`src/rtl/mem_arb_pkg.sv`:
```
`default_nettype none
// ============================================================================
// Module   : mem_arb_pkg
// Brief    : Shared types and constants for the program/data RAM arbiter.
// Revision : 1.0 - initial release
// ============================================================================
package mem_arb_pkg;

    typedef enum logic [0:0] {
        ARB      = 1'b0,
        DBG_LOCK = 1'b1
    } arb_state_t;

    localparam logic [1:0] REQ_NONE = 2'd0;
    localparam logic [1:0] REQ_CPU  = 2'd1;
    localparam logic [1:0] REQ_DBG  = 2'd2;

    localparam int WAIT_W = 4;

endpackage
`default_nettype wire

```
`src/rtl/mem_arbiter_wait_counter.sv`:
```
`default_nettype none
// ============================================================================
// Module   : arb_wait_counter
// Brief    : Saturating count of cycles the debug port has been denied.
// Revision : 1.0 - initial release
// ============================================================================
module arb_wait_counter
    import mem_arb_pkg::*;
#(
    parameter int MAX_WAIT = 4
) (
    input  logic clk,
    input  logic reset,
    input  logic i_inc,
    input  logic i_clear,
    output logic o_limit
);

    localparam logic [WAIT_W-1:0] c_max_wait = WAIT_W'(MAX_WAIT);

    logic [WAIT_W-1:0] r_cnt;

    always_ff @(posedge clk or negedge reset) begin
        if (!reset) begin
            r_cnt <= '0;
        end else if (i_clear) begin
            r_cnt <= '0;
        end else if (i_inc && (r_cnt != c_max_wait)) begin
            r_cnt <= r_cnt + WAIT_W'(1);
        end
    end

    assign o_limit = (r_cnt == c_max_wait);

endmodule
`default_nettype wire

```
`src/rtl/mem_arbiter.sv`:
```
`default_nettype none
// ============================================================================
// Module   : mem_arbiter
// Brief    : CPU / debug arbiter for the single-port RAM with starvation
//            protection and locked debug bursts. Optional grant statistics
//            are enabled by defining ARB_STATS_EN.
// Revision : 1.0 - initial release
// ============================================================================
module mem_arbiter
    import mem_arb_pkg::*;
#(
    parameter int DATA_W   = 16,
    parameter int ADDR_W   = 8,
    parameter int MAX_WAIT = 4
) (
    input  logic              clk,
    input  logic              reset,
    input  logic              cpu_req,
    input  logic              cpu_we,
    input  logic [ADDR_W-1:0] cpu_addr,
    input  logic [DATA_W-1:0] cpu_wdata,
    output logic              cpu_gnt,
    output logic              cpu_rvalid,
    input  logic              dbg_req,
    input  logic              dbg_we,
    input  logic              dbg_lock,
    input  logic [ADDR_W-1:0] dbg_addr,
    input  logic [DATA_W-1:0] dbg_wdata,
    output logic              dbg_gnt,
    output logic              dbg_rvalid,
    output logic [ADDR_W-1:0] mem_addr,
    output logic [DATA_W-1:0] mem_wdata,
    output logic              mem_write,
    input  logic [DATA_W-1:0] mem_rdata,
    output logic [DATA_W-1:0] rdata,
    output logic              cpu_stall
`ifdef ARB_STATS_EN
    ,
    output logic [15:0]       cpu_gnt_cnt,
    output logic [15:0]       dbg_gnt_cnt,
    output logic [7:0]        force_cnt
`endif
);

    arb_state_t        r_state;
    arb_state_t        w_state_nxt;
    logic [1:0]        w_owner;
    logic              w_wait_inc;
    logic              w_wait_clr;
    logic              w_wait_limit;
    logic [ADDR_W-1:0] r_last_addr;
    logic [DATA_W-1:0] r_last_wdata;
    logic              r_cpu_rvalid;
    logic              r_dbg_rvalid;

    arb_wait_counter #(
        .MAX_WAIT (MAX_WAIT)
    ) u_wait_counter (
        .clk     (clk),
        .reset   (reset),
        .i_inc   (w_wait_inc),
        .i_clear (w_wait_clr),
        .o_limit (w_wait_limit)
    );

    always_comb begin
        w_state_nxt = r_state;
        w_owner     = REQ_NONE;
        w_wait_inc  = 1'b0;
        w_wait_clr  = 1'b0;
        case (r_state)
            ARB: begin
                if (cpu_req && dbg_req) begin
                    if (w_wait_limit) begin
                        w_owner = REQ_DBG;
                    end else begin
                        w_owner    = REQ_CPU;
                        w_wait_inc = 1'b1;
                    end
                end else if (cpu_req) begin
                    w_owner = REQ_CPU;
                end else if (dbg_req) begin
                    w_owner = REQ_DBG;
                end
                if (!dbg_req || (w_owner == REQ_DBG)) begin
                    w_wait_clr = 1'b1;
                end
                if ((w_owner == REQ_DBG) && dbg_lock) begin
                    w_state_nxt = DBG_LOCK;
                end
            end
            DBG_LOCK: begin
                if (dbg_req) begin
                    w_owner = REQ_DBG;
                end
                w_wait_clr = 1'b1;
                if (!dbg_lock) begin
                    w_state_nxt = ARB;
                end
            end
            default: begin
                w_state_nxt = ARB;
            end
        endcase
    end

    always_ff @(posedge clk or negedge reset) begin
        if (!reset) begin
            r_state <= ARB;
        end else begin
            r_state <= w_state_nxt;
        end
    end

    // Grants are qualified by reset so nothing reaches the RAM while it is held.
    assign cpu_gnt   = reset && (w_owner == REQ_CPU);
    assign dbg_gnt   = reset && (w_owner == REQ_DBG);
    assign cpu_stall = reset && cpu_req && !cpu_gnt;
    assign mem_write = (cpu_gnt && cpu_we) || (dbg_gnt && dbg_we);

    assign mem_addr  = cpu_gnt ? cpu_addr  : (dbg_gnt ? dbg_addr  : r_last_addr);
    assign mem_wdata = cpu_gnt ? cpu_wdata : (dbg_gnt ? dbg_wdata : r_last_wdata);
    assign rdata     = mem_rdata;

    always_ff @(posedge clk or negedge reset) begin
        if (!reset) begin
            r_last_addr  <= '0;
            r_last_wdata <= '0;
            r_cpu_rvalid <= 1'b0;
            r_dbg_rvalid <= 1'b0;
        end else begin
            r_cpu_rvalid <= cpu_gnt && !cpu_we;
            r_dbg_rvalid <= dbg_gnt && !dbg_we;
            if (cpu_gnt || dbg_gnt) begin
                r_last_addr  <= mem_addr;
                r_last_wdata <= mem_wdata;
            end
        end
    end

    assign cpu_rvalid = r_cpu_rvalid;
    assign dbg_rvalid = r_dbg_rvalid;

`ifdef ARB_STATS_EN
    logic [15:0] r_cpu_gnt_cnt;
    logic [15:0] r_dbg_gnt_cnt;
    logic [7:0]  r_force_cnt;
    logic        w_force;

    // A force-grant is the debug win over a simultaneous CPU request.
    assign w_force = dbg_gnt && cpu_req && (r_state == ARB) && w_wait_limit;

    always_ff @(posedge clk or negedge reset) begin
        if (!reset) begin
            r_cpu_gnt_cnt <= '0;
            r_dbg_gnt_cnt <= '0;
            r_force_cnt   <= '0;
        end else begin
            if (cpu_gnt && (r_cpu_gnt_cnt != 16'hFFFF)) begin
                r_cpu_gnt_cnt <= r_cpu_gnt_cnt + 16'd1;
            end
            if (dbg_gnt && (r_dbg_gnt_cnt != 16'hFFFF)) begin
                r_dbg_gnt_cnt <= r_dbg_gnt_cnt + 16'd1;
            end
            if (w_force && (r_force_cnt != 8'hFF)) begin
                r_force_cnt <= r_force_cnt + 8'd1;
            end
        end
    end

    assign cpu_gnt_cnt = r_cpu_gnt_cnt;
    assign dbg_gnt_cnt = r_dbg_gnt_cnt;
    assign force_cnt   = r_force_cnt;
`endif

endmodule
`default_nettype wire

```
`config.mk`:
```
export PLATFORM = ihp-sg13g2
export DESIGN_NAME = mem_arbiter
export DESIGN_NICKNAME = d
export VERILOG_FILES = /design/src/rtl/mem_arb_pkg.sv /design/src/rtl/mem_arbiter_wait_counter.sv /design/src/rtl/mem_arbiter.sv
export SDC_FILE = /design/constraint.sdc
export NUM_CORES = 1
export LEC_CHECK = 0
export ABC_AREA = 0
export BUFFER_PORTS_ARGS = -buffer_cell sg13g2_buf_2
export CAP_MARGIN = 20
export CORE_UTILIZATION = 45
export DETAILED_ROUTE_END_ITERATION = 16
export GPL_ROUTABILITY_DRIVEN = 0
export PLACE_DENSITY_LB_ADDON = 0.25
export SYNTH_ARGS = -nofsm -noshare
export SYNTH_HDL_FRONTEND = slang
export SYNTH_HIERARCHICAL = 1
export SYNTH_SLANG_ARGS = --single-unit
```
`constraint.sdc`:
```
create_clock -name clk -period 2.43 [get_ports clk]
set_input_delay 0 -clock clk [delete_from_list [all_inputs] [get_ports clk]]
set_output_delay 0 -clock clk [all_outputs]
set_load 0.005 [all_outputs]
```
# Yosys cells after proc, flatten, opt, wreduce, memory -nomap -nowiden
# Cells that the tools add are included.
# Widths: inputs -> output; s select.
[classes]
add_sub_neg = 1
n_eq_ne = 5
muxes = 20
bitwise = 1
n_reduce_logical = 19
[op_table]
columns = ["op", "count"]
rows = [
  ["$mux 16", 2],
  ["$mux 8", 2],
  ["$logic_and 1x1->1", 11],
  ["$mux 2", 5],
  ["$mux 4", 2],
  ["$mux 1", 6],
  ["$add 4x1->4 const B", 1],
  ["$eq 2x2->1 const B", 2],
  ["$eq 4x3->1 const B", 1],
  ["$logic_not 1->1", 4],
  ["$ne 4x3->1 const B", 1],
  ["$pmux 1 s2", 2],
  ["$pmux 2 s2", 1],
  ["$logic_or 1x1->1", 3],
  ["$eq 2x1->1 const B", 1],
  ["$reduce_bool 2->1", 1],
  ["$not 1->1", 1],
]
[word_totals]
register_bits = 31
inputBits = 71
elab_cells = 52

# Logic depth before layout (Yosys ltp)
# Gate-level depths: netlist (run 1).
[depth]
word_depth = 9
depth_mapped = 9
mapped_depth_nobuf = 9

# Modules after synthesis
# Netlist (run 1), hierarchy kept.
[modules_own_cells]
columns = ["module", "instances", "cells_per_inst", "area_per_inst_um2", "seq_area_each_um2"]
rows = [
  ["mem_arbiter", 1, 167, 2539.2, 1322.7],
  ["arb_wait_counter", 1, 19, 344.7, 196.0],
]

# Worst setup path after synthesis (run 1)
# OpenSTA, ideal clock, no wires.
[synth_path]
kind = "flip-flop to flip-flop"
startpoint = "register u_wait_counter.r_cnt[1]"
endpoint = "register u_wait_counter.r_cnt[3]"
arrival_ps = 954
t_required_ps = 2308
path_slack_ps = 1354
stages_incl_launch_ff = 10
n_path_buf = 0
period_less_slack_ps = 1076
path_cell_list = "dfrbpq_1 nand2b_1 nor3_1 inv_1 and2_1 nand2_1 inv_1 nand4_1 xor2_1 nor2_1"
[synth_via]
elab_chain_cells = 9
word_cells_on_any_way = 17
cone_classes = "add/sub (1); eq/ne (3); mux (10); reduce/logical (3)"
[synth_lines]
columns = ["element", "line", "rtl"]
rows = [
  ["start: declaration", "mem_arbiter_wait_counter.sv:21", "logic [WAIT_W-1:0] r_cnt;"],
  ["start signal: assignment", "mem_arbiter_wait_counter.sv:29", "r_cnt <= r_cnt + WAIT_W'(1);"],
  ["$eq 4x3->1 (*)", "mem_arbiter_wait_counter.sv:33", "assign o_limit = (r_cnt == c_max_wait);"],
  ["net w_wait_limit", "mem_arbiter.sv:50", "logic w_wait_limit;"],
  ["$mux 2 (*)", "mem_arbiter.sv:74", "if (w_wait_limit) begin"],
  ["$mux 2 (*)", "mem_arbiter.sv:73", "if (cpu_req && dbg_req) begin"],
  ["$mux 2 (*)", "mem_arbiter.sv:71", "case (r_state)"],
  ["$eq 2x2->1 (*)", "mem_arbiter.sv:85", "if (!dbg_req || (w_owner == REQ_DBG)) begin"],
  ["$logic_or 1x1->1 (*)", "mem_arbiter.sv:85", ""],
  ["$mux 1 (*)", "mem_arbiter.sv:85", ""],
  ["$pmux 1 s2 (*)", "mem_arbiter.sv:71", ""],
  ["net w_wait_clr", "mem_arbiter.sv:49", "logic w_wait_clr;"],
  ["$mux 4 or $reduce_bool 2->1 (tied branches)", "--", ""],
]
# Mark *: on every way through the listed nets, which the timed path passes. The rest lies on a longest branch. The select of a mux whose other input is x is not followed.
# A chain may end at the register's enable or synchronous reset.

# Worst setup path after layout (run 1)
[layout_path]
startpoint = "register u_wait_counter.r_cnt[1]"
endpoint = "register r_last_wdata[5]"
[layout_via]
elab_chain_cells = 9
word_cells_on_any_way = 12
cone_classes = "eq/ne (3); mux (6); reduce/logical (3)"
[layout_lines]
columns = ["element", "line", "rtl"]
rows = [
  ["$eq 4x3->1 (*)", "mem_arbiter_wait_counter.sv:33", ""],
  ["net w_wait_limit", "mem_arbiter.sv:50", ""],
  ["$mux 2 (*)", "mem_arbiter.sv:74", ""],
  ["$mux 2 (*)", "mem_arbiter.sv:73", ""],
  ["$mux 2 (*)", "mem_arbiter.sv:71", ""],
  ["$pmux 2 s2 (*)", "mem_arbiter.sv:71", ""],
  ["$eq 2x2->1", "mem_arbiter.sv:117", "assign dbg_gnt = reset && (w_owner == REQ_DBG);"],
  ["$logic_and 1x1->1", "mem_arbiter.sv:117", ""],
  ["$mux 16 (2 in a row)", "mem_arbiter.sv:122", "assign mem_wdata = cpu_gnt ? cpu_wdata : (dbg_gnt ? dbg_wdata : r_last_wdata);"],
  ["end signal: assignment", "mem_arbiter.sv:136", "r_last_wdata <= mem_wdata;"],
  ["end: declaration", "mem_arbiter.sv:52", "logic [DATA_W-1:0] r_last_wdata;"],
]
# Marks and branches as above.

==> results of run 1 <==
layout by cell type, fill, tap and decap left out, drive strengths merged, types with 4 or more instances in the layout:
master / Yosys / final
buf: 24 / 106
nand2: 78 / 78
dfrbpq: 31 / 31
a21oi: 4 / 4
dlygate4sd3: 0 / 43
nor2b: 6 / 6
inv: 4 / 5
a22oi: 25 / 25
metal layers:
layer / track usage (%) / up-vias
Metal1: - / 880
Metal5: 0 / -
Metal2: 21.3 / 756
Metal4: 0.550 / 0
Metal3: 11.4 / 38
power by group:
| part | switching (mW) | internal [mW] |
|---|---|---|
| sequential | 0.00971 | 0.762 |
| combinational | 0.0970 | 0.126 |
| clock | 0.118 | 0.136 |
worst max path at each step:
stage	startpoint	end	slack (ns)	depth (start not counted)
2_1_floorplan	u_wait_counter/r_cnt[1]	u_wait_counter/r_cnt[3]	1.35	9
3_3_place_gp	u_wait_counter/r_cnt[1]	r_last_wdata[4]	1.13	8
3_5_place_dp	u_wait_counter/r_cnt[1]	r_last_wdata[4]	1.08	8
4_1_cts	u_wait_counter/r_cnt[1]	r_last_wdata[7]	0.69	9
5_1_grt	u_wait_counter/r_cnt[1]	r_last_wdata[5]	0.48	9
6_report	u_wait_counter/r_cnt[1]	r_last_wdata[5]	0.63	9
per-stage QoR:
stage	area, um^2	utilization [%]	power [mW]	setup slack (ns)
2_1_floorplan	2880	-	0.866	1.35
3_3_place_gp	3480	57.8	0.951	1.13
3_5_place_dp	3480	57.8	0.953	1.08
4_1_cts	4290	71.1	1.25	0.688
5_1_grt	4320	71.7	1.30	0.479
6_report	4320	71.7	1.25	0.628
cell families after synthesis:
group / after synthesis / share of synthesized area, %
and+or+nand+nor: 93 / 24.5
AOI/OAI and AO/OA: 31 / 11.5
DFF: 31 / 52.7
buffers and inverters: 28 / 9.81
xor gates and xnor gates: 3 / 1.51
Yosys cell counts:
| cell type | number |
|---|---|
| a21oi_1 | 3 |
| a21oi_2 | 1 |
| a22oi_1 | 25 |
| and2_1 | 1 |
| and3_1 | 1 |
| buf_1 | 16 |
| buf_2 | 3 |
| buf_8 | 5 |
| dfrbpq_1 | 31 |
| inv_1 | 4 |
| nand2_1 | 78 |
| nand2b_1 | 2 |
| nand3_1 | 1 |
| nand4_1 | 1 |
| nor2_1 | 2 |
| nor2b_1 | 5 |
| nor2b_2 | 1 |
| nor3_1 | 1 |
| o21ai_1 | 2 |
| xnor2_1 | 1 |
| xor2_1 | 2 |
area by class of cell:
type	instances	share of cell area [%]
Timing Repair Buffer	140	36.1
Clock buffer	9	3.03
Sequential cell	31	35.2
Multi-Input combinational cell	127	25.1
Inverter	4	0.504
Clock inverter	1	0.126
state kept, by name, indices dropped and copies added (netlist names):
register,flops
dbg_rvalid,1
r_last_wdata,16
r_last_addr,8
cpu_rvalid,1
r_state,1
u_wait_counter/r_cnt,4
worst max-delay path, delay by kind of cell, from the launching register on:
family,cells,cell delay [ns]
buffers and inverters,4,0.92
AO/OA/AOI/OAI,2,0.27
AND/OR/NAND/NOR,3,0.28
flip-flops,1,0.21
what timing repair did:
action	in CTS	in global routing
endpoints found under the hold margin	25	3
setup buffers	0	0
hold buffers	41	2
resized for setup	0	0
==> flow_summary.yaml, run 1 <==
timing:
  drv_fanout: 0
  skew_ns: 0.00523
  period_needed_ns: 1.80
  final-hold-violation-count: 0
  rsz0062_at_grt: "no"
  relSlewSlack_pct: 91.0
  finalSetupViolations: 0
  max_freq_ghz: 0.555
  finalCritPeriodShare_pct: 74.2
  hold_slack_ns: 0.00000875
  slew_violations: 0
  tns_ns: 0
  worst_slew_pin_slew_ns: 0.225
die:
  ios: 117
  core-area_mm2: 0.00602
  die_area_mm2: 0.0132
  initial_core_util_pct: 47.9
  fp.dieW_um: 115
  row_count: 20
  die_h_um: 115
  tapCellCount: 0
hold_path:
  hold_depth: 0
  hold_path_end: "rdata[12]"
  holdCritStartpoint: "mem_rdata[12]"
  hold_path.class: "primary input to output pin"
critical_path:
  regToRegSetupSlack_ns: 0.63
  critPathLaunchType: "register"
  reg2reg_from: "u_wait_counter/r_cnt[1]"
  endpoint_kind: "register"
  critical-path-slowest-cell: "dlygate4sd3_1"
  r2r_end: "r_last_wdata[5]"
  critical-path-top-cell-by-count: "buf_1"
  arrival_ns: 1.90
  critPathKind: "register to register"
  critPathRequiredTime_ns: 2.53
  ff2ff_path_depth: 9
  path_cells: "nand2b_1 > nor3_1 > inv_1 > a21oi_2 > buf_1 > buf_1 > a22oi_1 > dlygate4sd3_1 > nand2_1"
  crit_fanout: 8
  crit_path_max_incr_delay_ns: 0.41
global_route:
  grt_pass1_wl_um: 11300
  track_usage_pct: 8.00
  grt_pass1_vias: 1766
  gr-total-overflow: 0
  grt_start_max_net_pins: 9
  antenna_found_initial: 0
yosys:
  ys_seq_area_share_pct: 52.7
  syn-num-nets: 257
  synth_top_area_share_pct: 52.7
  ys_types: 21
  synth_cells: 186
  synth_top_cells_by_area: "dfrbpq_1 53%, nand2_1 20%, a22oi_1 9.4%"
  synth_area_mm2: 0.00288
  syn-mean-instance-area_um2: 15.5
  synth_seq_cells: 31
  yosysTopAreaCell: "dfrbpq_1"
  yosysWarnings: 4
clock_tree:
  clock_path_buffers: 2
  cts-htree-levels: 3
  numCtsBuffers: 9
  cts_tree: "done"
  cts_num_sinks: 31
  root_buffer: "buf_4"
  clk_latency_ns: 0.22
  cts.clk_slew.worst_paths_ns: 0.04
detailed_routing:
  routed-wl-metal3_um: 2990
  drt-total-wl_um: 7400
  routedWlPerCell_um: 23.7
  wl_metal4_um: 181
  first_pass_iters: 4
  ant_nets: 0
  drc: 0
  vias_per_cell: 5.37
  top_layer_used: "Metal4"
  drt_iter0_drc: 66
  vias: 1674
  wl_metal2_um: 4230
placed_design:
  portBuffers: 84
  dp_hpwl_um: 5140
  dp.cells: 259
pwr:
  ir_worst_vdd_v: 0.00192
  powerDensity_mw_per_mm2: 289
  p_leak_nw: 145
finish:
  area_delta_synth_final_pct: 49.7
  final_cells: 312
  nFillCells: 277
  antenna_cells: 0
  layout.nets: 384
  multi_input_area_mm2: 0.00108
  layout-drive-gt1-share_pct: 30.4
  regArea_mm2: 0.00152
job:
  drv_cap: 0
run_status:
  outcome: "completed"
(Power assumes the default switching activity.)
==> inputs of run 2 (changes only) <==
--- a/config.mk
+++ b/config.mk
@@ -8,7 +8,7 @@
 export ABC_AREA = 0
 export BUFFER_PORTS_ARGS = -buffer_cell sg13g2_buf_2
 export CAP_MARGIN = 20
-export CORE_UTILIZATION = 45
+export CORE_UTILIZATION = 44
 export DETAILED_ROUTE_END_ITERATION = 16
 export GPL_ROUTABILITY_DRIVEN = 0
 export PLACE_DENSITY_LB_ADDON = 0.25
==> constraint.sdc (replaced) <==
create_clock -name clk -period 1.7 [get_ports clk]
set_input_delay 0 -clock clk [delete_from_list [all_inputs] [get_ports clk]]
set_output_delay 0 -clock clk [all_outputs]
set_load 0.005 [all_outputs]
==> run 2 against run 1 <==
Critical path depth decreased by 1. Worst setup slack got worse by 0.48 ns. Register-to-register slack got worse by 0.48 ns. Die area increased by 1.6%. Largest cell class unchanged. Highest routed layer unchanged. First-iteration DRC count decreased by 12%. Clock power increased by 40%.
==> flow_summary.yaml, run 2 (synthesis gave the netlist of run 1 again) <==
placed_design:
  portBuffers: 84
  dp_hpwl_um: 5250
critical_path:
  regToRegSetupSlack_ns: 0.14
  critPathKind: "register to register"
  crit_fanout: 8
  crit_path_max_incr_delay_ns: 0.40
  path_cells: "nand2b_1 > nor3_1 > nand2_1 > and3_2 > buf_1 > a22oi_1 > dlygate4sd3_1 > nand2_1"
  critical-path-slowest-cell: "dlygate4sd3_1"
  path_buf_inv: 2
  endpoint_kind: "register"
  ff2ff_path_depth: 8
  path_delay_family: "buffers and inverters"
  r2r_end: "r_last_wdata[12]"
  reg2reg_from: "u_wait_counter/r_cnt[1]"
  critical-path-top-cell-by-count: "nand2_1"
  arrival_ns: 1.66
  critPathLaunchType: "register"
  critPathRequiredTime_ns: 1.80
die:
  die_area_mm2: 0.0134
  tapCellCount: 0
  fp.dieW_um: 116
  core-area_mm2: 0.00640
  die_h_um: 116
  row_count: 21
  ios: 117
  initial_core_util_pct: 45.1
timing:
  worst_slew_pin_slew_ns: 0.430
  skew_ns: 0.00321
  tns_ns: 0
  slew_violations: 0
  rsz0062_at_grt: "no"
  finalCritPeriodShare_pct: 91.5
  drv_fanout: 0
  period_needed_ns: 1.56
  final-hold-violation-count: 0
  relSlewSlack_pct: 82.9
  finalSetupViolations: 0
  max_freq_ghz: 0.643
global_route:
  gr-usage-metal4_pct: 0.457
  use_metal2_pct: 20.3
  antenna_found_initial: 0
  metal3_usage_pct: 10.6
  gr-total-overflow: 0
  grt_start_max_net_pins: 9
  track_usage_pct: 7.50
  grt_pass1_wl_um: 11100
  grt_pass1_vias: 1755
  busiest_layer: "Metal2"
clock_tree:
  cts_tree: "done"
  root_buffer: "buf_4"
  clk_latency_ns: 0.22
  clock_path_buffers: 2
  cts-htree-levels: 3
  numCtsBuffers: 9
  cts.clk_slew.worst_paths_ns: 0.04
  cts_num_sinks: 31
detailed_routing:
  first_pass_iters: 4
  ant_nets: 0
  drt-total-wl_um: 7300
  drt_iter0_drc: 58
  routedWlPerCell_um: 23.4
  drc: 0
  vias: 1664
  vias_per_cell: 5.33
hold_path:
  hold_depth: 0
  holdCritStartpoint: "mem_rdata[11]"
  hold_path.class: "primary input to output pin"
  hold_path_end: "rdata[11]"
finish:
  top_regs: "r_last_wdata x16, r_last_addr x8, u_wait_counter/r_cnt x4"
  area_delta_synth_final_pct: 49.6
  final_cell_mix: "88 x buf_2, 78 x nand2_1, 40 x dlygate4sd3_1"
  regMostFlops: "r_last_wdata"
  layout.nets: 384
  antenna_cells: 0
  layout-drive-gt1-share_pct: 32.4
  post-route-util_pct: 67.4
  largest_reg_flops: 16
  final_common_cell: "buf_2"
run_status:
  outcome: "completed"
pwr:
  powerDensity_mw_per_mm2: 411
  ir_worst_vdd_v: 0.00414
  power_mw: 1.78
  p_leak_nw: 165
job:
  drv_cap: 0
## run 2: cell count changes in the layout (fill, tap and decap cells not counted)
cell           change
buf_8              +1
buf_1              -2
dlygate4sd3_1      -3
and3_1             -1
buf_2              +4
and3_2             +1
## run 2: repair_timing
item                       CTS  global route
hold buffers                36             4
setup buffers                0             1
hold endpoints to repair    23             4
setup endpoints to repair    0            11
resized for setup            0             5
## run 2: final cells by class
| cell class | instances | area [um^2] |
|---|---|---|
| Clock buffer | 9 | 131 |
| Clock inverter | 1 | 5.44 |
| Fill cell | 329 | 2090 |
| Inverter | 4 | 21.8 |
| Multi-Input combinational cell | 127 | 1080 |
| Sequential cell | 31 | 1520 |
| Timing Repair Buffer | 140 | 1550 |
## run 2: worst max-delay path by stage
| stage | startpoint | endpoint | slack [ns] | cells past startpoint |
|---|---|---|---|---|
| global placement | u_wait_counter/r_cnt[1] | r_last_addr[6] | 0.50 | 7 |
| finish | u_wait_counter/r_cnt[1] | r_last_wdata[12] | 0.14 | 8 |
| floorplan | u_wait_counter/r_cnt[1] | u_wait_counter/r_cnt[3] | 0.62 | 9 |
| global route | u_wait_counter/r_cnt[1] | r_last_wdata[0] | 0.02 | 8 |
| detailed placement | u_wait_counter/r_cnt[1] | r_last_wdata[3] | 0.47 | 7 |
| CTS | u_wait_counter/r_cnt[1] | r_last_addr[2] | 0.09 | 8 |
## run 2: through the flow
step                cell area, um^2  setup slack (ns)  instances  hold slack (ns)
floorplan                      2880             0.624        186           0.0528
global placement               3490             0.503        261        0.0000211
CTS                            4220            0.0863        307        0.0000211
finish                         4310             0.145        312       0.00000418
detailed placement             3490             0.468        261        0.0000211
global route                   4310            0.0187        312        0.0000425
## run 2: layer usage
layer / wire, um / vias to the layer above / part of all wire, %
Metal4: 142 / 0 / 1.9
Metal3: 2830 / 36 / 39
Metal5: 0 / - / 0
Metal2: 4320 / 747 / 59
Metal1: - / 881 / -
## run 2: report_power, final
group          switching (mW)  internal, mW  total [mW]
clock                   0.161         0.195       0.355
sequential             0.0137          1.09        1.10
combinational           0.137         0.180       0.317
==> inputs of run 3 (changes only) <==
--- a/config.mk
+++ b/config.mk
@@ -8,7 +8,7 @@
 export ABC_AREA = 0
 export BUFFER_PORTS_ARGS = -buffer_cell sg13g2_buf_2
 export CAP_MARGIN = 20
-export CORE_UTILIZATION = 44
+export CORE_UTILIZATION = 45
 export DETAILED_ROUTE_END_ITERATION = 16
 export GPL_ROUTABILITY_DRIVEN = 0
 export PLACE_DENSITY_LB_ADDON = 0.25
==> constraint.sdc (replaced) <==
create_clock -name clk -period 2 [get_ports clk]
set_input_delay 0 -clock clk [delete_from_list [all_inputs] [get_ports clk]]
set_output_delay 0 -clock clk [all_outputs]
set_load 0.005 [all_outputs]
==> run 3 against run 2 <==
Register-to-register slack improved by 0.08 ns. Die area is 1.6% lower. Combinational power shrank 13%. Cell count increased by 0.96%. Hold slack barely moved. Sequential power is 15% lower. First-iteration DRC count grew 120%. Critical path depth grew 1. Flip-flop and latch count is the same. Largest cell class unchanged.
==> flow_summary.yaml, run 3 (synthesis gave the netlist of run 1 again) <==
run_status:
  outcome: "completed"
placed_design:
  dp.cells: 260
  place_area_mm2: 0.00349
  pre_cts_slack_ns: 0.633
  dp_hpwl_um: 5290
  portBuffers: 84
critical_path:
  arrival_ns: 1.88
  crit_fanout: 8
  path_delay_family: "buffers and inverters"
  crit_path_max_incr_delay_ns: 0.41
  critPathRequiredTime_ns: 2.11
  cp_num_cells: 9
  path_cells: "nand2b_1 > nor3_1 > nand2_1 > and3_1 > buf_1 > buf_1 > a22oi_1 > dlygate4sd3_1 > nand2_1"
  path_buf_inv: 3
  critPathKind: "register to register"
  critPathLaunchType: "register"
  critical-path-slowest-cell: "dlygate4sd3_1"
  ff2ff_path_depth: 9
  endpoint_kind: "register"
  regToRegSetupSlack_ns: 0.23
finish:
  layout.nets: 387
  final_cell_mix: "84 x buf_2, 78 x nand2_1, 45 x dlygate4sd3_1"
  regMostFlops: "r_last_wdata"
  final_common_cell: "buf_2"
  area_delta_synth_final_pct: 51.1
  post-route-util_pct: 72.3
  largest_reg_flops: 16
  antenna_cells: 0
  final_area_mm2: 0.00436
  top_regs: "r_last_wdata x16, r_last_addr x8, u_wait_counter/r_cnt x4"
  final_cells: 315
  layout-drive-gt1-share_pct: 30.2
pwr:
  p_leak_nw: 143
  power_mw: 1.52
  powerDensity_mw_per_mm2: 349
  ir_worst_vdd_v: 0.00290
global_route:
  antenna_found_initial: 0
  gr-total-overflow: 0
  grt_start_max_net_pins: 9
  track_usage_pct: 8.35
  grt_pass1_wl_um: 11800
  grt_pass1_vias: 1751
die:
  row_count: 20
  tapCellCount: 0
  fp.dieW_um: 115
  die_h_um: 115
  initial_core_util_pct: 47.9
  ios: 117
  die_area_mm2: 0.0132
  core-area_mm2: 0.00602
timing:
  finalCritPeriodShare_pct: 88.6
  finalSetupViolations: 0
  final-hold-violation-count: 0
  worst_slew_pin_slew_ns: 0.285
  relSlewSlack_pct: 88.6
  tns_ns: 0
  worst_slack_ns: 0.228
  period_needed_ns: 1.77
  drv_fanout: 0
  slew_violations: 0
  max_freq_ghz: 0.564
  rsz0062_at_grt: "no"
  hold_slack_ns: 0.00000875
  skew_ns: 0.00245
clock_tree:
  clock_path_buffers: 2
  cts_num_sinks: 31
  cts-htree-levels: 3
  cts.clk_slew.worst_paths_ns: 0.04
  root_buffer: "buf_4"
  clk_latency_ns: 0.22
  cts_resized: 0
  numCtsBuffers: 9
  cts_tree: "done"
detailed_routing:
  routedWlPerCell_um: 24.3
  vias_per_cell: 5.40
  vias: 1700
  drc: 0
  drt-total-wl_um: 7660
  first_pass_iters: 4
  drt_iter0_drc: 130
  ant_nets: 0
hold_path:
  hold_depth: 0
  hold_path.class: "primary input to output pin"
job:
  drv_cap: 0
-- run 3: cell type report --
cell class / count / area, um^2
fillers: 270 / 1670
repair buffers: 143 / 1600
flip-flops and latches: 31 / 1520
multi-input cells: 127 / 1080
clock buffers: 9 / 131
inverters: 4 / 21.8
clock inverters: 1 / 5.44
-- run 3: layer usage --
layer   vias up  wire length [um]  global-route usage [%]  share of wire (%)
Metal2      770              4270                    21.9                 56
Metal5        -                 0                       0                  0
Metal4        0               242                   0.550                3.2
Metal3       46              3140                    12.2                 41
Metal1      884                 -                       -                  -
-- run 3: worst paths after layout --
kind	endpoint	from
max in group asynchronous	dbg_rvalid	reset
setup reg to reg	r_last_addr[6]	u_wait_counter/r_cnt[1]
hold / removal	rdata[12]	mem_rdata[12]
min in group asynchronous	r_last_addr[7]	reset
setup / recovery	r_last_addr[6]	u_wait_counter/r_cnt[1]
hold reg to reg	r_last_wdata[0]	r_last_wdata[0]
-- run 3: timing repair --
action | CTS | global route
setup buffers | 0 | 0
setup endpoints to repair | 0 | 0
hold buffers | 45 | 0
hold endpoints to repair | 28 | 0
-- run 3: power breakdown --
group          switching [mW]  internal [mW]
clock network           0.143          0.165
registers              0.0114          0.925
logic                   0.120          0.157
total                   0.275           1.25
